--- config.mk ---
export PLATFORM = ihp-sg13g2
export DESIGN_NAME = exc_ctrl
export DESIGN_NICKNAME = d
export VERILOG_FILES = /design/src/rtl/exc_ctrl.sv
export SDC_FILE = /design/constraint.sdc
export NUM_CORES = 1
export LEC_CHECK = 0
export BUFFER_PORTS_ARGS = -buffer_cell sg13g2_buf_4
export CAP_MARGIN = 20
export CORE_AREA = 17 17 131 134
export DETAILED_ROUTE_END_ITERATION = 6
export DIE_AREA = 0 0 148 151
export PLACE_DENSITY = 0.67
export SETUP_SLACK_MARGIN = 0.4
export SYNTH_ARGS = -nofsm -noshare
export SYNTH_HDL_FRONTEND = slang
export SYNTH_SLANG_ARGS = --single-unit
--- constraint.sdc ---
create_clock -name clk -period 2.14 [get_ports clk]
set_input_delay 0 -clock clk [delete_from_list [all_inputs] [get_ports clk]]
set_output_delay 0 -clock clk [all_outputs]
set_load 0.005 [all_outputs]
--- src/rtl/exc_ctrl.sv ---
// Exception sequencer: decides IRQ/SWI entry and exception return, drives PSR backup/restore, LR write and PC redirect.
// Latency: decision on retire in cycle N, redirect from N+1; strobes combinational on the ack cycle. Optional macro: EXC_CTRL_IRQ_SYNC_EN.
// Backpressure: redirect/pc/lr held until i_redirect_ack & en; o_busy blocks further retires.
module exc_ctrl #(
    parameter logic [31:0] VEC_BASE = 32'h0000_0000
) (
    input  logic        clk,
    input  logic        rst_n,
    input  logic        en,
    input  logic        i_irq,
    input  logic        i_irq_mask,
    input  logic        i_int_mode,
    input  logic        i_retire,
    input  logic        i_swi,
    input  logic        i_eret,
    input  logic [31:0] i_next_pc,
    input  logic [31:0] i_lr,
    output logic        o_busy,
    output logic        o_redirect,
    output logic [31:0] o_pc,
    input  logic        i_redirect_ack,
    output logic        o_spsr_bak,
    output logic        o_spsr_res,
    output logic        o_lr_we,
    output logic [31:0] o_lr
);

    typedef enum logic [1:0] {
        S_IDLE      = 2'd0,
        S_ENTER_IRQ = 2'd1,
        S_ENTER_SWI = 2'd2,
        S_RETURN    = 2'd3
    } state_t;

    state_t      state_q, state_d;
    logic [31:0] ret_pc_q, ret_pc_d;
    logic        irq_vis;
    logic        irq_pend;
    logic        commit;

`ifdef EXC_CTRL_IRQ_SYNC_EN
    // Free-running synchronizer: must not stall with en, or a stalled core would see stale IRQ state.
    logic irq_meta_q, irq_sync_q;

    always_ff @(posedge clk or negedge rst_n) begin
        if (!rst_n) begin
            irq_meta_q <= 1'b0;
            irq_sync_q <= 1'b0;
        end else begin
            irq_meta_q <= i_irq;
            irq_sync_q <= irq_meta_q;
        end
    end

    assign irq_vis = irq_sync_q;
`else
    assign irq_vis = i_irq;
`endif

    assign irq_pend = irq_vis & ~i_irq_mask;
    assign commit   = en & i_redirect_ack & (state_q != S_IDLE);

    always_comb begin
        state_d  = state_q;
        ret_pc_d = ret_pc_q;
        if (en) begin
            case (state_q)
                S_IDLE: begin
                    if (i_retire) begin
                        // Synchronous events belong to the retiring instruction and win over IRQ.
                        if (i_swi) begin
                            state_d  = S_ENTER_SWI;
                            ret_pc_d = i_next_pc;
                        end else if (i_eret && i_int_mode) begin
                            state_d  = S_RETURN;
                            ret_pc_d = i_lr;
                        end else if (irq_pend) begin
                            state_d  = S_ENTER_IRQ;
                            ret_pc_d = i_next_pc;
                        end
                    end
                end
                default: begin
                    if (i_redirect_ack) begin
                        state_d = S_IDLE;
                    end
                end
            endcase
        end
    end

    always_ff @(posedge clk or negedge rst_n) begin
        if (!rst_n) begin
            state_q  <= S_IDLE;
            ret_pc_q <= 32'h0;
        end else begin
            state_q  <= state_d;
            ret_pc_q <= ret_pc_d;
        end
    end

    always_comb begin
        o_busy     = 1'b0;
        o_redirect = 1'b0;
        o_pc       = 32'h0;
        o_lr       = 32'h0;
        o_spsr_bak = 1'b0;
        o_spsr_res = 1'b0;
        o_lr_we    = 1'b0;
        case (state_q)
            S_ENTER_IRQ: begin
                o_busy     = 1'b1;
                o_redirect = 1'b1;
                o_pc       = VEC_BASE + 32'h18;
                o_lr       = ret_pc_q + 32'h4;
                o_spsr_bak = commit;
                o_lr_we    = commit;
            end
            S_ENTER_SWI: begin
                o_busy     = 1'b1;
                o_redirect = 1'b1;
                o_pc       = VEC_BASE + 32'h08;
                o_lr       = ret_pc_q;
                o_spsr_bak = commit;
                o_lr_we    = commit;
            end
            S_RETURN: begin
                o_busy     = 1'b1;
                o_redirect = 1'b1;
                o_pc       = ret_pc_q;
                o_spsr_res = commit;
            end
            default: begin
            end
        endcase
    end

endmodule

# ---- Word level (Yosys, flattened, before mapping)
# Cells that the tools add are included.
dict set report totals {
  register_bits 34
  latchBits 0
  ramBits 0
  romBits 0
  in_bits 74
  output_inout_bits 69
  wordCells 35
  mem_count 0
}
dict set report classes {
  addsub 1
  mul 0
  div_mod_pow 0
  magnitude_cmp 0
  n_eq_ne 5
  n_shift 0
  mux 14
  n_bitwise 4
  n_reduce_logical 9
}
# cell count
set op_table {}
lappend op_table {{2-to-1 mux 32 bit} 3}
lappend op_table {{one-hot mux 32 bit (3 select lines)} 1}
lappend op_table {{one-hot mux 32 bit (2 select lines)} 1}
lappend op_table {{adder 32 x 3 -> 32 bit, second input constant} 1}
lappend op_table {{2-to-1 mux 2 bit} 6}
lappend op_table {{AND reduction 4 bit} 2}
lappend op_table {{== test 2 bit, second input constant} 2}
lappend op_table {{!= test 4 bit, second input constant} 1}
lappend op_table {{nonzero test 2 bit} 2}
lappend op_table {{AND 1 bit} 3}
lappend op_table {{2-to-1 mux 1 bit} 3}
lappend op_table {{nonzero test 3 bit} 1}
lappend op_table {{OR reduction 3 bit} 1}
lappend op_table {{== test 2 x 1 -> 1 bit, second input constant} 1}
lappend op_table {{logical NOT 2 bit} 1}
lappend op_table {{!= test 2 bit, second input constant} 1}
lappend op_table {{OR reduction 2 bit} 1}
lappend op_table {{logical AND 1 bit} 1}
lappend op_table {{inverter 1 bit} 1}

# ---- Logic depth before layout (Yosys ltp)
# Gate-level depths: netlist of run 1.
dict set report depth {
  depth_word 7
  mapped_depth 7
  ltp_nobuf 4
}

# ---- Worst setup path before layout of run 1
# Ideal clock, no wire load.
dict set report synth_path {
  path_type {register -> output}
  startpoint {register ret_pc_q[2]}
  endpoint {output port o_lr[31]}
  arrival_ns 1.042
  t_required_ns 2.140
  slack_ns 1.098
  stages_incl_launch_ff 7
  n_path_buf 2
  path_cell_list {dfrbpq_1 -> and3_1 -> buf_8 -> nand4_1 -> buf_4 -> nor4_2 -> mux2_1}
}
dict set report synth_via {
  elab_chain_cells 2
}
# element line_no
set synth_lines {}
lappend synth_lines {{start, declared} 36} ;# logic [31:0] ret_pc_q, ret_pc_d;
lappend synth_lines {{start signal, assigned} 98} ;# ret_pc_q <= ret_pc_d;
lappend synth_lines {{adder 32 x 3 -> 32 bit} 115} ;# o_lr = ret_pc_q + 32'h4;
lappend synth_lines {{one-hot mux 32 bit (2 select lines)} 110} ;# case (state_q)
lappend synth_lines {{end, declared} 25} ;# output logic [31:0] o_lr
# No other way between the ends.

# ---- Worst setup path in the final report of run 1
dict set report layout_path {
  startpoint {register ret_pc_q[3]}
  endpoint {output port o_lr[31]}
}
# Same word-level chain as after synthesis.

==> flow_summary_export.csv, run 1 <==
group,metric,value,unit
timing,final-hold-violation-count,0,
power,clock_power_share,11.5,%
worst_hold_path,whs_path_depth,3,
global_routing,grt_pass1_vias,2871,
timing,holdWs,0.0636,ns
logic_synthesis,seq_area_frac_synth,33.1,%
worst_hold_path,hold_path.class,"in2reg",
layout,fill_cells,722,
global_routing,grt_usage,8.08,%
logic_synthesis,synth.distinct_cells,27,
timing,setup_ws,0.541,ns
logic_synthesis,ys_ff_latch,34,
drt,firstDrtPassIters,4,
logic_synthesis,synth_top_area_share,33.1,%
timing,tightest_slew,0.313,ns
global_routing,grt_max_degree,9,
setup_path,reg2reg_to,"ret_pc_q[12]",
logic_synthesis,syn_area,5040,µm²
drt,vias,2631,
timing,slew_headroom,87.5,%
drt,drc_errors,0,
setup_path,cp.arrival,1.60,ns
power,p_seq_share,50.2,%
worst_hold_path,holdCritStartpoint,"i_lr[27]",
drt,wl_metal3,6010,µm
setup_path,required,2.14,ns
layout,drive_above_1_share,33.2,%
logic_synthesis,synth_comb_area_leader,"multiplexers",
placed_design,dp_hpwl,11000,µm
power,p_switching,828,µW
timing,rsz0062_at_grt,"no",
floorplanning,initial_utilization,39.2,%
logic_synthesis,syn_avg_cell_area,16.0,µm²
clocking,cts_max_level,3,
global_routing,antenna_found_initial,0,
setup_path,worstSetupEndpointType,"primary output",
timing,final.min_clock_period,1.60,ns
timing,final.setup.tns,0,ns
layout,final_nets,561,
setup_path,crit_fanout,8,
logic_synthesis,synth_compound_area_share,4.03,%
clocking,clk_path_buf_depth,2,
placed_design,pre_cts_slack,0.701,ns
floorplanning,num_tap_cells,0,
logic_synthesis,synth_top_area_cell,"dfrbpq_1",
logic_synthesis,synth-xor-area-share,2.88,%
timing,fin_skew,0.00445,ns
logic_synthesis,muxShareOfSynthArea,27.7,%
timing,clock.fmax,0.625,GHz
drt,via_per_inst,5.36,
setup_path,startpoint_type,"register",
layout,areaGrowthSynthToFinish,46.5,%
power,ir_worst_vdd,4.39,mV
placed_design,io_buffer_count,142,
run_status,status,"finished clean",
drt,topRoutingLayerUsed,"Metal4",
clocking,cts_root_buffer,"buf_4",
logic_synthesis,syn_inst,314,
floorplanning,rows,30,
global_routing,grt_pass1_wl,19700,µm
floorplanning,fp.dieArea,22300,µm²
floorplanning,io_pins,143,
drt,wl_metal4,36,µm
setup_path,critPathKind,"reg2out",
logic_synthesis,synth_nets,388,
clocking,clk_pin_slew_worst_paths,0.04,ns
global_routing,grt_remaining_overflow,0,
power,intPower,2050,µW
worst_hold_path,hold_path_end,"ret_pc_q[27]",
placed_design,gp_congestion,0.617,
logic_synthesis,synth.area.top_cells,"dfrbpq_1 (33%), mux2_1 (28%), and2_1 (6.5%), nor2_1 (3.6%), nor2b_1 (2.5%)",
drt,wl,13100,µm
layout,antenna_cells,0,
floorplanning,die_y,151,µm
setup_path,ff2ff_path_depth,6,
drt,ant_nets,0,
setup_path,r2r-start,"state_q[1]",
floorplanning,core,12800,µm²
drt,wl_metal2,7080,µm
clocking,clk_latency,0.23,ns
power,p_per_area,390,nW/µm²
timing,setup_violations,0,
timing,drv_slew,0,
power,sw_frac_of_total,28.8,%
clocking,cts_buffers,9,
job,cap_violations,0,
logic_synthesis,synth-simple-area-share,26.8,%
drt,drt_iter0_markers,164,
floorplanning,die_width,148,µm
power,pwr-share-comb,38.3,%
drt,wl_per_cell,26.8,µm
power,leakage,0.398,µW
logic_synthesis,yosys_warnings,1,
clocking,cts_tree,"built",
setup_path,reg2reg_slack,0.69,ns
clocking,clock_sinks,34,
timing,fanout_violations,0,
timing,period_share,74.7,%
-- metal layers --
metal / GRT usage, % / vias up
Metal4: 0 / 0
Metal5: 0 / -
Metal2: 19.9 / 1160
Metal3: 13.2 / 12
Metal1: - / 1459
-- critical path: stages (launching register included) --
cell and delay, ns:
dfrbpq_1 0.25, and3_2 0.23, nand4_1 0.15, buf_1 0.17, buf_2 0.15, nor4_2 0.16, mux2_1 0.19, buf_4 0.08
-- power groups by stage --
stage | clock (µW) | combinational [µW] | sequential [µW]
CTS | 334 | 1100 | 1450
global placement | 0 | 1080 | 1450
floorplan | 0 | 622 | 1370
global route | 364 | 1210 | 1490
detailed placement | 0 | 1090 | 1460
finish | 330 | 1100 | 1450
-- cells in the mapped netlist, drive strengths merged --
library cell	instances
and2	36
nor4	3
a21oi	9
and3	8
nand2b	5
xnor2	6
nor2b	15
mux2	77
dfrbpq	34
xor2	4
o21ai	12
inv	9
or3	5
and4	2
a21o	1
or4	1
nand4	7
nor2	25
buf	22
nor3	10
nand2	16
nand3	7
-- final cells by class --
class / instances / area (µm²) / share of cell area (%)
inverter: 9 / 49.0 / 0.664
sequential: 34 / 1670 / 22.6
clock buffer: 9 / 131 / 1.77
timing repair buffer: 184 / 2410 / 32.6
clock inverter: 6 / 32.7 / 0.443
multi-input combinational: 249 / 3100 / 41.9
-- metrics by stage --
| stage | area, µm² | utilization [%] | cells | total power, µW |
|---|---|---|---|---|
| final | 7380 | 57.4 | 491 | 2880 |
| after global routing | 7380 | 57.4 | 491 | 3070 |
| after CTS | 7330 | 57.1 | 485 | 2890 |
| after detailed placement | 7100 | 55.3 | 466 | 2560 |
| after global placement | 7100 | 55.3 | 466 | 2530 |
| after floorplan | 5040 | - | 314 | 1990 |
-- placed cells by master (no fill, tap or decap), types with 9 or more instances in the layout --
cell type	count
mux2_1	77
dfrbpq_1	34
nand2_1	16
and2_1	36
buf_1	36
a21oi_1	9
nor2_1	25
inv_1	15
nor2b_1	14
o21ai_1	12
buf_4	151
-- flip-flops by register name, indices dropped and copies added (netlist names) --
register	count
ret_pc_q	32
state_q	2
-- how the worst max path moves through the flow --
stage                start      endpoint  slack, ns  cells past startpoint
2_1_floorplan  ret_pc_q[2]      o_lr[31]       1.10                      6
3_3_place_gp   ret_pc_q[2]      o_lr[31]       0.76                      7
3_5_place_dp    state_q[1]  ret_pc_q[14]       0.70                      6
4_1_cts        ret_pc_q[2]      o_lr[31]       0.46                      7
5_1_grt        ret_pc_q[2]      o_lr[27]       0.40                      7
6_report       ret_pc_q[3]      o_lr[31]       0.54                      7
-- cell families (layout without fill, tap and decap cells) --
| kind of cell | after synthesis | count (layout) |
|---|---|---|
| flip-flops | 34 | 34 |
| multiplexers | 77 | 77 |
| buffers and inverters | 31 | 208 |
| AND/OR/NAND/NOR | 140 | 140 |
| AO/OA/AOI/OAI | 22 | 22 |
| XOR/XNOR | 10 | 10 |
-- repair_timing --
item / CTS / global route
endpoints found under the hold margin: 7 / 0
hold buffers: 4 / 0
endpoints found under the setup margin: 0 / 9
resized for setup: 0 / 2
setup buffers: 0 / 6
No activity file was read; power rests on OpenSTA's default activity.
==> run 2, diff against run 1 <==
--- a/config.mk
+++ b/config.mk
@@ -5,12 +5,13 @@
 export SDC_FILE = /design/constraint.sdc
 export NUM_CORES = 1
 export LEC_CHECK = 0
+export ABC_AREA = 1
 export BUFFER_PORTS_ARGS = -buffer_cell sg13g2_buf_4
 export CAP_MARGIN = 20
-export CORE_AREA = 17 17 131 134
+export CORE_AREA = 17 17 126 129
 export DETAILED_ROUTE_END_ITERATION = 6
-export DIE_AREA = 0 0 148 151
-export PLACE_DENSITY = 0.67
+export DIE_AREA = 0 0 143 146
+export PLACE_DENSITY = 0.69
 export SETUP_SLACK_MARGIN = 0.4
 export SYNTH_ARGS = -nofsm -noshare
 export SYNTH_HDL_FRONTEND = slang
==> constraint.sdc (replaced) <==
create_clock -name clk -period 1.52 [get_ports clk]
set_input_delay 0 -clock clk [delete_from_list [all_inputs] [get_ports clk]]
set_output_delay 0 -clock clk [all_outputs]
set_load 0.005 [all_outputs]
==> run 2 against run 1 <==
  * Hold slack worse by 0.051 ns
  * Routed wire length up 14%
  * Clock skew up 0.0021 ns
  * Setup slack worse by 0.38 ns
  * Critical path type unchanged
==> flow_summary_export.csv, run 2 <==
group,metric,value,unit
logic_synthesis,yosys_warnings,1,
timing,tightest_slew,0.258,ns
timing,setup_violations,0,
timing,period_share,89.7,%
drt,wl_metal3,6140,µm
floorplanning,initial_utilization,38.9,%
setup_path,critPathTopFamily,"simple AND/OR/NAND/NOR gates",
layout,final_common_cell,"buf_4",
worst_hold_path,hold_path.class,"in2reg",
timing,final.setup.tns,0,ns
setup_path,critPathKind,"reg2out",
timing,rsz0062_at_grt,"yes",
setup_path,max_stage_delay,0.21,ns
logic_synthesis,synth_common_cells,"o21ai_1 (72), nor2_1 (69), nand2_1 (64)",
logic_synthesis,yosysMostFrequentCell,"o21ai_1",
global_routing,grt_pass1_vias,3352,
logic_synthesis,synth_top_area_share,36.0,%
job,cap_violations,0,
clocking,clk_path_buf_depth,2,
setup_path,critPathSlowestCell,"dfrbpq_2",
layout,top_register,"ret_pc_q",
placed_design,gp_congestion,0.594,
power,leakage,0.300,µW
layout,reg_top3,"ret_pc_q: 32 flops, state_q: 2 flops",
global_routing,grt_remaining_overflow,0,
logic_synthesis,synth.distinct_cells,22,
placed_design,dp_hpwl,11500,µm
drt,drc_errors,0,
timing,fanout_violations,0,
logic_synthesis,synth_top_area_cell,"dfrbpq_1",
timing,drv_slew,0,
drt,wl_metal2,8230,µm
timing,fin_skew,0.00655,ns
global_routing,grt_max_degree,9,
setup_path,crit_buf_inv,4,
power,p_per_area,636,nW/µm²
floorplanning,num_tap_cells,0,
logic_synthesis,syn_area,4630,µm²
drt,vias,3435,
floorplanning,die_width,143,µm
layout,areaGrowthSynthToFinish,77.9,%
power,ir_worst_vdd,7.25,mV
clocking,clk_pin_slew_worst_paths,0.04,ns
logic_synthesis,synth.area.top_cells,"dfrbpq_1 (36%), o21ai_1 (14%), nor2_1 (11%), nand2_1 (10%), nand2b_1 (6.9%)",
layout,antenna_cells,0,
logic_synthesis,syn_avg_cell_area,11.5,µm²
layout,layout_common_cells,"buf_4 (155), o21ai_1 (72), buf_1 (68)",
setup_path,crit_fanout,3,
floorplanning,core,11900,µm²
placed_design,io_buffer_count,142,
floorplanning,die_y,146,µm
run_status,status,"finished clean",
floorplanning,io_pins,143,
timing,final.min_clock_period,1.36,ns
drt,firstDrtPassIters,4,
timing,slew_headroom,89.7,%
logic_synthesis,ys_ff_latch,34,
logic_synthesis,ys.flop_type,"dfrbpq_1",
drt,ant_nets,0,
drt,via_per_inst,5.25,
clocking,cts_tree,"built",
logic_synthesis,synth_nets,478,
global_routing,grt_pass1_wl,22100,µm
logic_synthesis,syn_inst,404,
layout,drive_above_1_share,42.0,%
clocking,clk_latency,0.23,ns
clocking,cts_buffers,9,
layout,fin_util,69.3,%
drt,wl_metal4,619,µm
timing,clock.fmax,0.734,GHz
drt,wl_per_cell,23.0,µm
setup_path,startpoint_type,"register",
layout,largest_reg_flops,32,
clocking,clock_sinks,34,
floorplanning,rows,29,
clocking,cts_max_level,3,
setup_path,required,1.52,ns
global_routing,antenna_found_initial,0,
clocking,cts_root_buffer,"buf_4",
drt,wl,15000,µm
logic_synthesis,seq_area_frac_synth,36.0,%
setup_path,worstPathCellList,"inv_4 -> nor3_2 -> nand2_2 -> nor2_2 -> buf_1 -> buf_2 -> nand2_2 -> nor2_2 -> nor2_1 -> nor3_2 -> buf_4",
setup_path,cp.arrival,1.36,ns
global_routing,grt_usage,9.31,%
timing,final-hold-violation-count,0,
setup_path,worstSetupEndpointType,"primary output",
layout,final_nets,724,
floorplanning,fp.dieArea,20900,µm²
layout,fill_cells,618,
drt,drt_iter0_markers,220,
[run 2: layout make-up]
cell class	count	area [µm²]	share of cell area, %
clock buffers	9	131	1.59
clock inverters	6	32.7	0.397
inverters	51	310	3.77
multi-input cells	297	2800	34.0
flip-flops and latches	34	1690	20.6
repair buffers	257	3260	39.6
[run 2: worst paths after layout]
check	from	endpoint	slack [ns]	depth (start not counted)
min	i_lr[15]	ret_pc_q[15]	0.01	3
max reg2reg	state_q[1]	state_q[0]	0.39	10
max in group asynchronous	rst_n	ret_pc_q[12]	0.70	4
max	ret_pc_q[3]	o_lr[15]	0.16	11
min reg2reg	ret_pc_q[1]	ret_pc_q[1]	0.29	2
min in group asynchronous	rst_n	ret_pc_q[26]	0.34	2
[run 2: worst register-to-register path, stage by stage (launching register included)]
cell and delay (ns):
dfrbpq_2 0.20, buf_2 0.10, nor2_2 0.08, nand3_1 0.08
inv_1 0.05, o21ai_1 0.14, buf_4 0.14, buf_2 0.08
inv_1 0.03, nand2_1 0.05, o21ai_1 0.04
[run 2: through the flow]
stage	power [µW]	hold WS, ns	setup slack, ns	area [µm²]	instances
detailed placement	4170	0.200	0.297	6810	562
global route	5590	0.00523	0.0427	8240	654
global placement	4120	0.197	0.305	6810	562
finish	5240	0.0128	0.157	8240	654
floorplan	3000	0.0860	0.525	4630	404
CTS	4920	0.00104	0.159	7670	622
[run 2: timing repair]
item                                   4_1_cts  5_1_grt
endpoints found under the hold margin       12        3
resized for setup                           68       61
setup endpoints to repair                   73       90
setup buffers                               36       29
pin swaps                                   21       36
hold buffers                                 9        3
[run 2: power by group]
part | internal, µW | switching, µW
Clock | 229 | 228
Sequential | 1870 | 280
Combinational | 1350 | 1280
[run 2: kinds of logic (layout without fill, tap and decap cells)]
group                     after synthesis  after routing  synth area share (%)
xor gates and xnor gates                1              1                 0.313
buffers and inverters                  73            323                  9.68
DFF                                    34             34                  36.0
and+or+nand+nor                       210            210                  36.8
muxes                                   1              1                 0.392
AOI/OAI and AO/OA                      85             85                  16.8
[run 2: routing by layer]
layer / share of wire, % / vias up / track usage [%]
Metal1: - / 1807 / -
Metal2: 55 / 1538 / 23.9
Metal3: 41 / 88 / 14.2
Metal4: 4.1 / 2 / 0.0645
Metal5: 0.29 / - / 0
==> run 3, diff against run 2 <==
--- a/config.mk
+++ b/config.mk
@@ -11,6 +11,7 @@
 export CORE_AREA = 17 17 126 129
 export DETAILED_ROUTE_END_ITERATION = 6
 export DIE_AREA = 0 0 143 146
+export MAX_ROUTING_LAYER = Metal4
 export PLACE_DENSITY = 0.69
 export SETUP_SLACK_MARGIN = 0.4
 export SYNTH_ARGS = -nofsm -noshare
==> run 3 against run 2 <==
  * Routed wire length barely moved
  * Largest cell class unchanged
  * Largest power group unchanged
  * Flip-flop and latch count did not move
  * Register-to-register slack barely moved
==> flow_summary_export.csv, run 3 (same netlist as run 2, synthesis figures left out) <==
group,metric,value,unit
global_routing,grt_max_degree,9,
timing,final.min_clock_period,1.35,ns
layout,antenna_cells,0,
setup_path,crit_buf_inv,4,
placed_design,dp_cells,562,
setup_path,startpoint_type,"register",
global_routing,grt_pass1_vias,3385,
timing,final.setup.tns,0,ns
timing,holdWs,0.0123,ns
power,fin_total_pwr,5230,µW
setup_path,worstSetupEndpointType,"primary output",
setup_path,crit_fanout,3,
layout,reg_top3,"ret_pc_q: 32 flops, state_q: 2 flops",
power,p_per_area,635,nW/µm²
layout,largest_reg_flops,32,
power,p_seq_share,41.0,%
drt,via_per_inst,5.27,
global_routing,grt_pass1_wl,22200,µm
clocking,cts_tree,"built",
power,sw_frac_of_total,34.2,%
timing,rsz0062_at_grt,"yes",
global_routing,grt_remaining_overflow,0,
layout,final_cell_count_no_fill,654,
clocking,cts_max_level,3,
floorplanning,core,11900,µm²
placed_design,io_buffer_count,142,
power,leakage,0.300,µW
setup_path,cp.arrival,1.35,ns
timing,fin_skew,0.00660,ns
layout,top_register,"ret_pc_q",
layout,areaGrowthSynthToFinish,77.9,%
drt,drc_errors,0,
floorplanning,num_tap_cells,0,
clocking,clock_sinks,34,
global_routing,grt_usage,12.8,%
drt,wl,15000,µm
clocking,clk_path_buf_depth,2,
timing,tightest_slew,0.266,ns
placed_design,dp_hpwl,11500,µm
clocking,cts_root_buffer,"buf_4",
layout,final_common_cell,"buf_4",
floorplanning,fp.dieArea,20900,µm²
clocking,clk_latency,0.23,ns
power,ir_worst_vdd,7.23,mV
clocking,clk_pin_slew_worst_paths,0.04,ns
drt,wl_per_cell,23.0,µm
global_routing,antenna_found_initial,0,
power,clock_power_share,8.7,%
layout,layout_common_cells,"buf_4 (155), o21ai_1 (72), buf_1 (68)",
drt,drt_iter0_markers,211,
worst_hold_path,hold_path.class,"in2reg",
power,pwr-share-comb,50.2,%
clocking,cts_buffers,9,
setup_path,worstPathCellList,"inv_4 -> nor3_2 -> nand2_2 -> nor2_2 -> buf_1 -> buf_2 -> nand2_2 -> nor2_2 -> nor2_1 -> nor3_2 -> buf_4",
floorplanning,die_width,143,µm
timing,period_share,88.8,%
timing,drv_slew,0,
timing,fanout_violations,0,
layout,drive_above_1_share,42.0,%
timing,clock.fmax,0.741,GHz
drt,ant_nets,0,
setup_path,max_stage_delay,0.21,ns
power,p_switching,1790,µW
setup_path,required,1.52,ns
floorplanning,rows,29,
drt,vias,3448,
setup_path,critPathSlowestCell,"dfrbpq_2",
floorplanning,die_y,146,µm
setup_path,critPathKind,"reg2out",
setup_path,critPathTopFamily,"simple AND/OR/NAND/NOR gates",
timing,slew_headroom,89.4,%
floorplanning,io_pins,143,
timing,setup_violations,0,
placed_design,gp_congestion,0.747,
drt,firstDrtPassIters,4,
timing,final-hold-violation-count,0,
floorplanning,initial_utilization,38.9,%
power,intPower,3440,µW
run_status,status,"finished clean",
layout,final_nets,724,
job,cap_violations,0,
==> run 3: final cells by class <==
type                       count  area, µm²
timing repair buffer         257       3260
clock inverter                 6       32.7
fill                         618       3660
clock buffer                   9        131
inverter                      51        310
sequential                    34       1690
multi-input combinational    297       2800
==> run 3: worst register-to-register path, stage delays in order (launching register included) <==
cell      delay (ns)
dfrbpq_2        0.21
buf_2           0.10
nor2_2          0.08
nand3_1         0.08
inv_1           0.05
o21ai_1         0.14
buf_4           0.14
buf_2           0.08
inv_1           0.03
nand2_1         0.05
o21ai_1         0.04
==> run 3: repair_timing <==
action / in CTS / in global routing
hold buffers: 9 / 3
resized for setup: 68 / 61
pin swaps: 21 / 36
setup buffers: 36 / 29
setup endpoints to repair: 73 / 90
endpoints found under the hold margin: 12 / 3
==> run 3: stage by stage <==
stage	setup slack (ns)	instance area [µm²]	utilization [%]
after global placement	0.305	6810	57.3
final	0.170	8240	69.3
after detailed placement	0.297	6810	57.3
after global routing	0.0429	8240	69.3
after floorplan	0.525	4630	-
after CTS	0.159	7670	64.5
==> run 3: worst paths after layout <==
check / start / endpoint / slack, ns / cells past startpoint
min in group asynchronous: rst_n / ret_pc_q[26] / 0.34 / 2
setup / recovery: ret_pc_q[3] / o_lr[15] / 0.17 / 11
hold / removal: i_lr[15] / ret_pc_q[15] / 0.01 / 3
setup reg to reg: state_q[1] / state_q[0] / 0.39 / 10
hold reg to reg: ret_pc_q[1] / ret_pc_q[1] / 0.30 / 2
max in group asynchronous: rst_n / ret_pc_q[12] / 0.70 / 4
==> run 3: power by group through the flow <==
stage | Sequential (µW) | Combinational (µW) | Clock [µW]
5_1_grt | 2190 | 2890 | 505
3_5_place_dp | 2140 | 2030 | 0
2_1_floorplan | 2050 | 957 | 0
4_1_cts | 2130 | 2330 | 464
6_report | 2150 | 2630 | 458
3_3_place_gp | 2130 | 1990 | 0
==> run 3: layer usage <==
| metal | GRT usage (%) | up-vias | wire length [µm] |
|---|---|---|---|
| Metal3 | 14.1 | 107 | 6150 |
| Metal4 | 0.172 | 0 | 719 |
| Metal1 | - | 1807 | - |
| Metal2 | 23.9 | 1534 | 8160 |
| Metal5 | - | - | 0 |
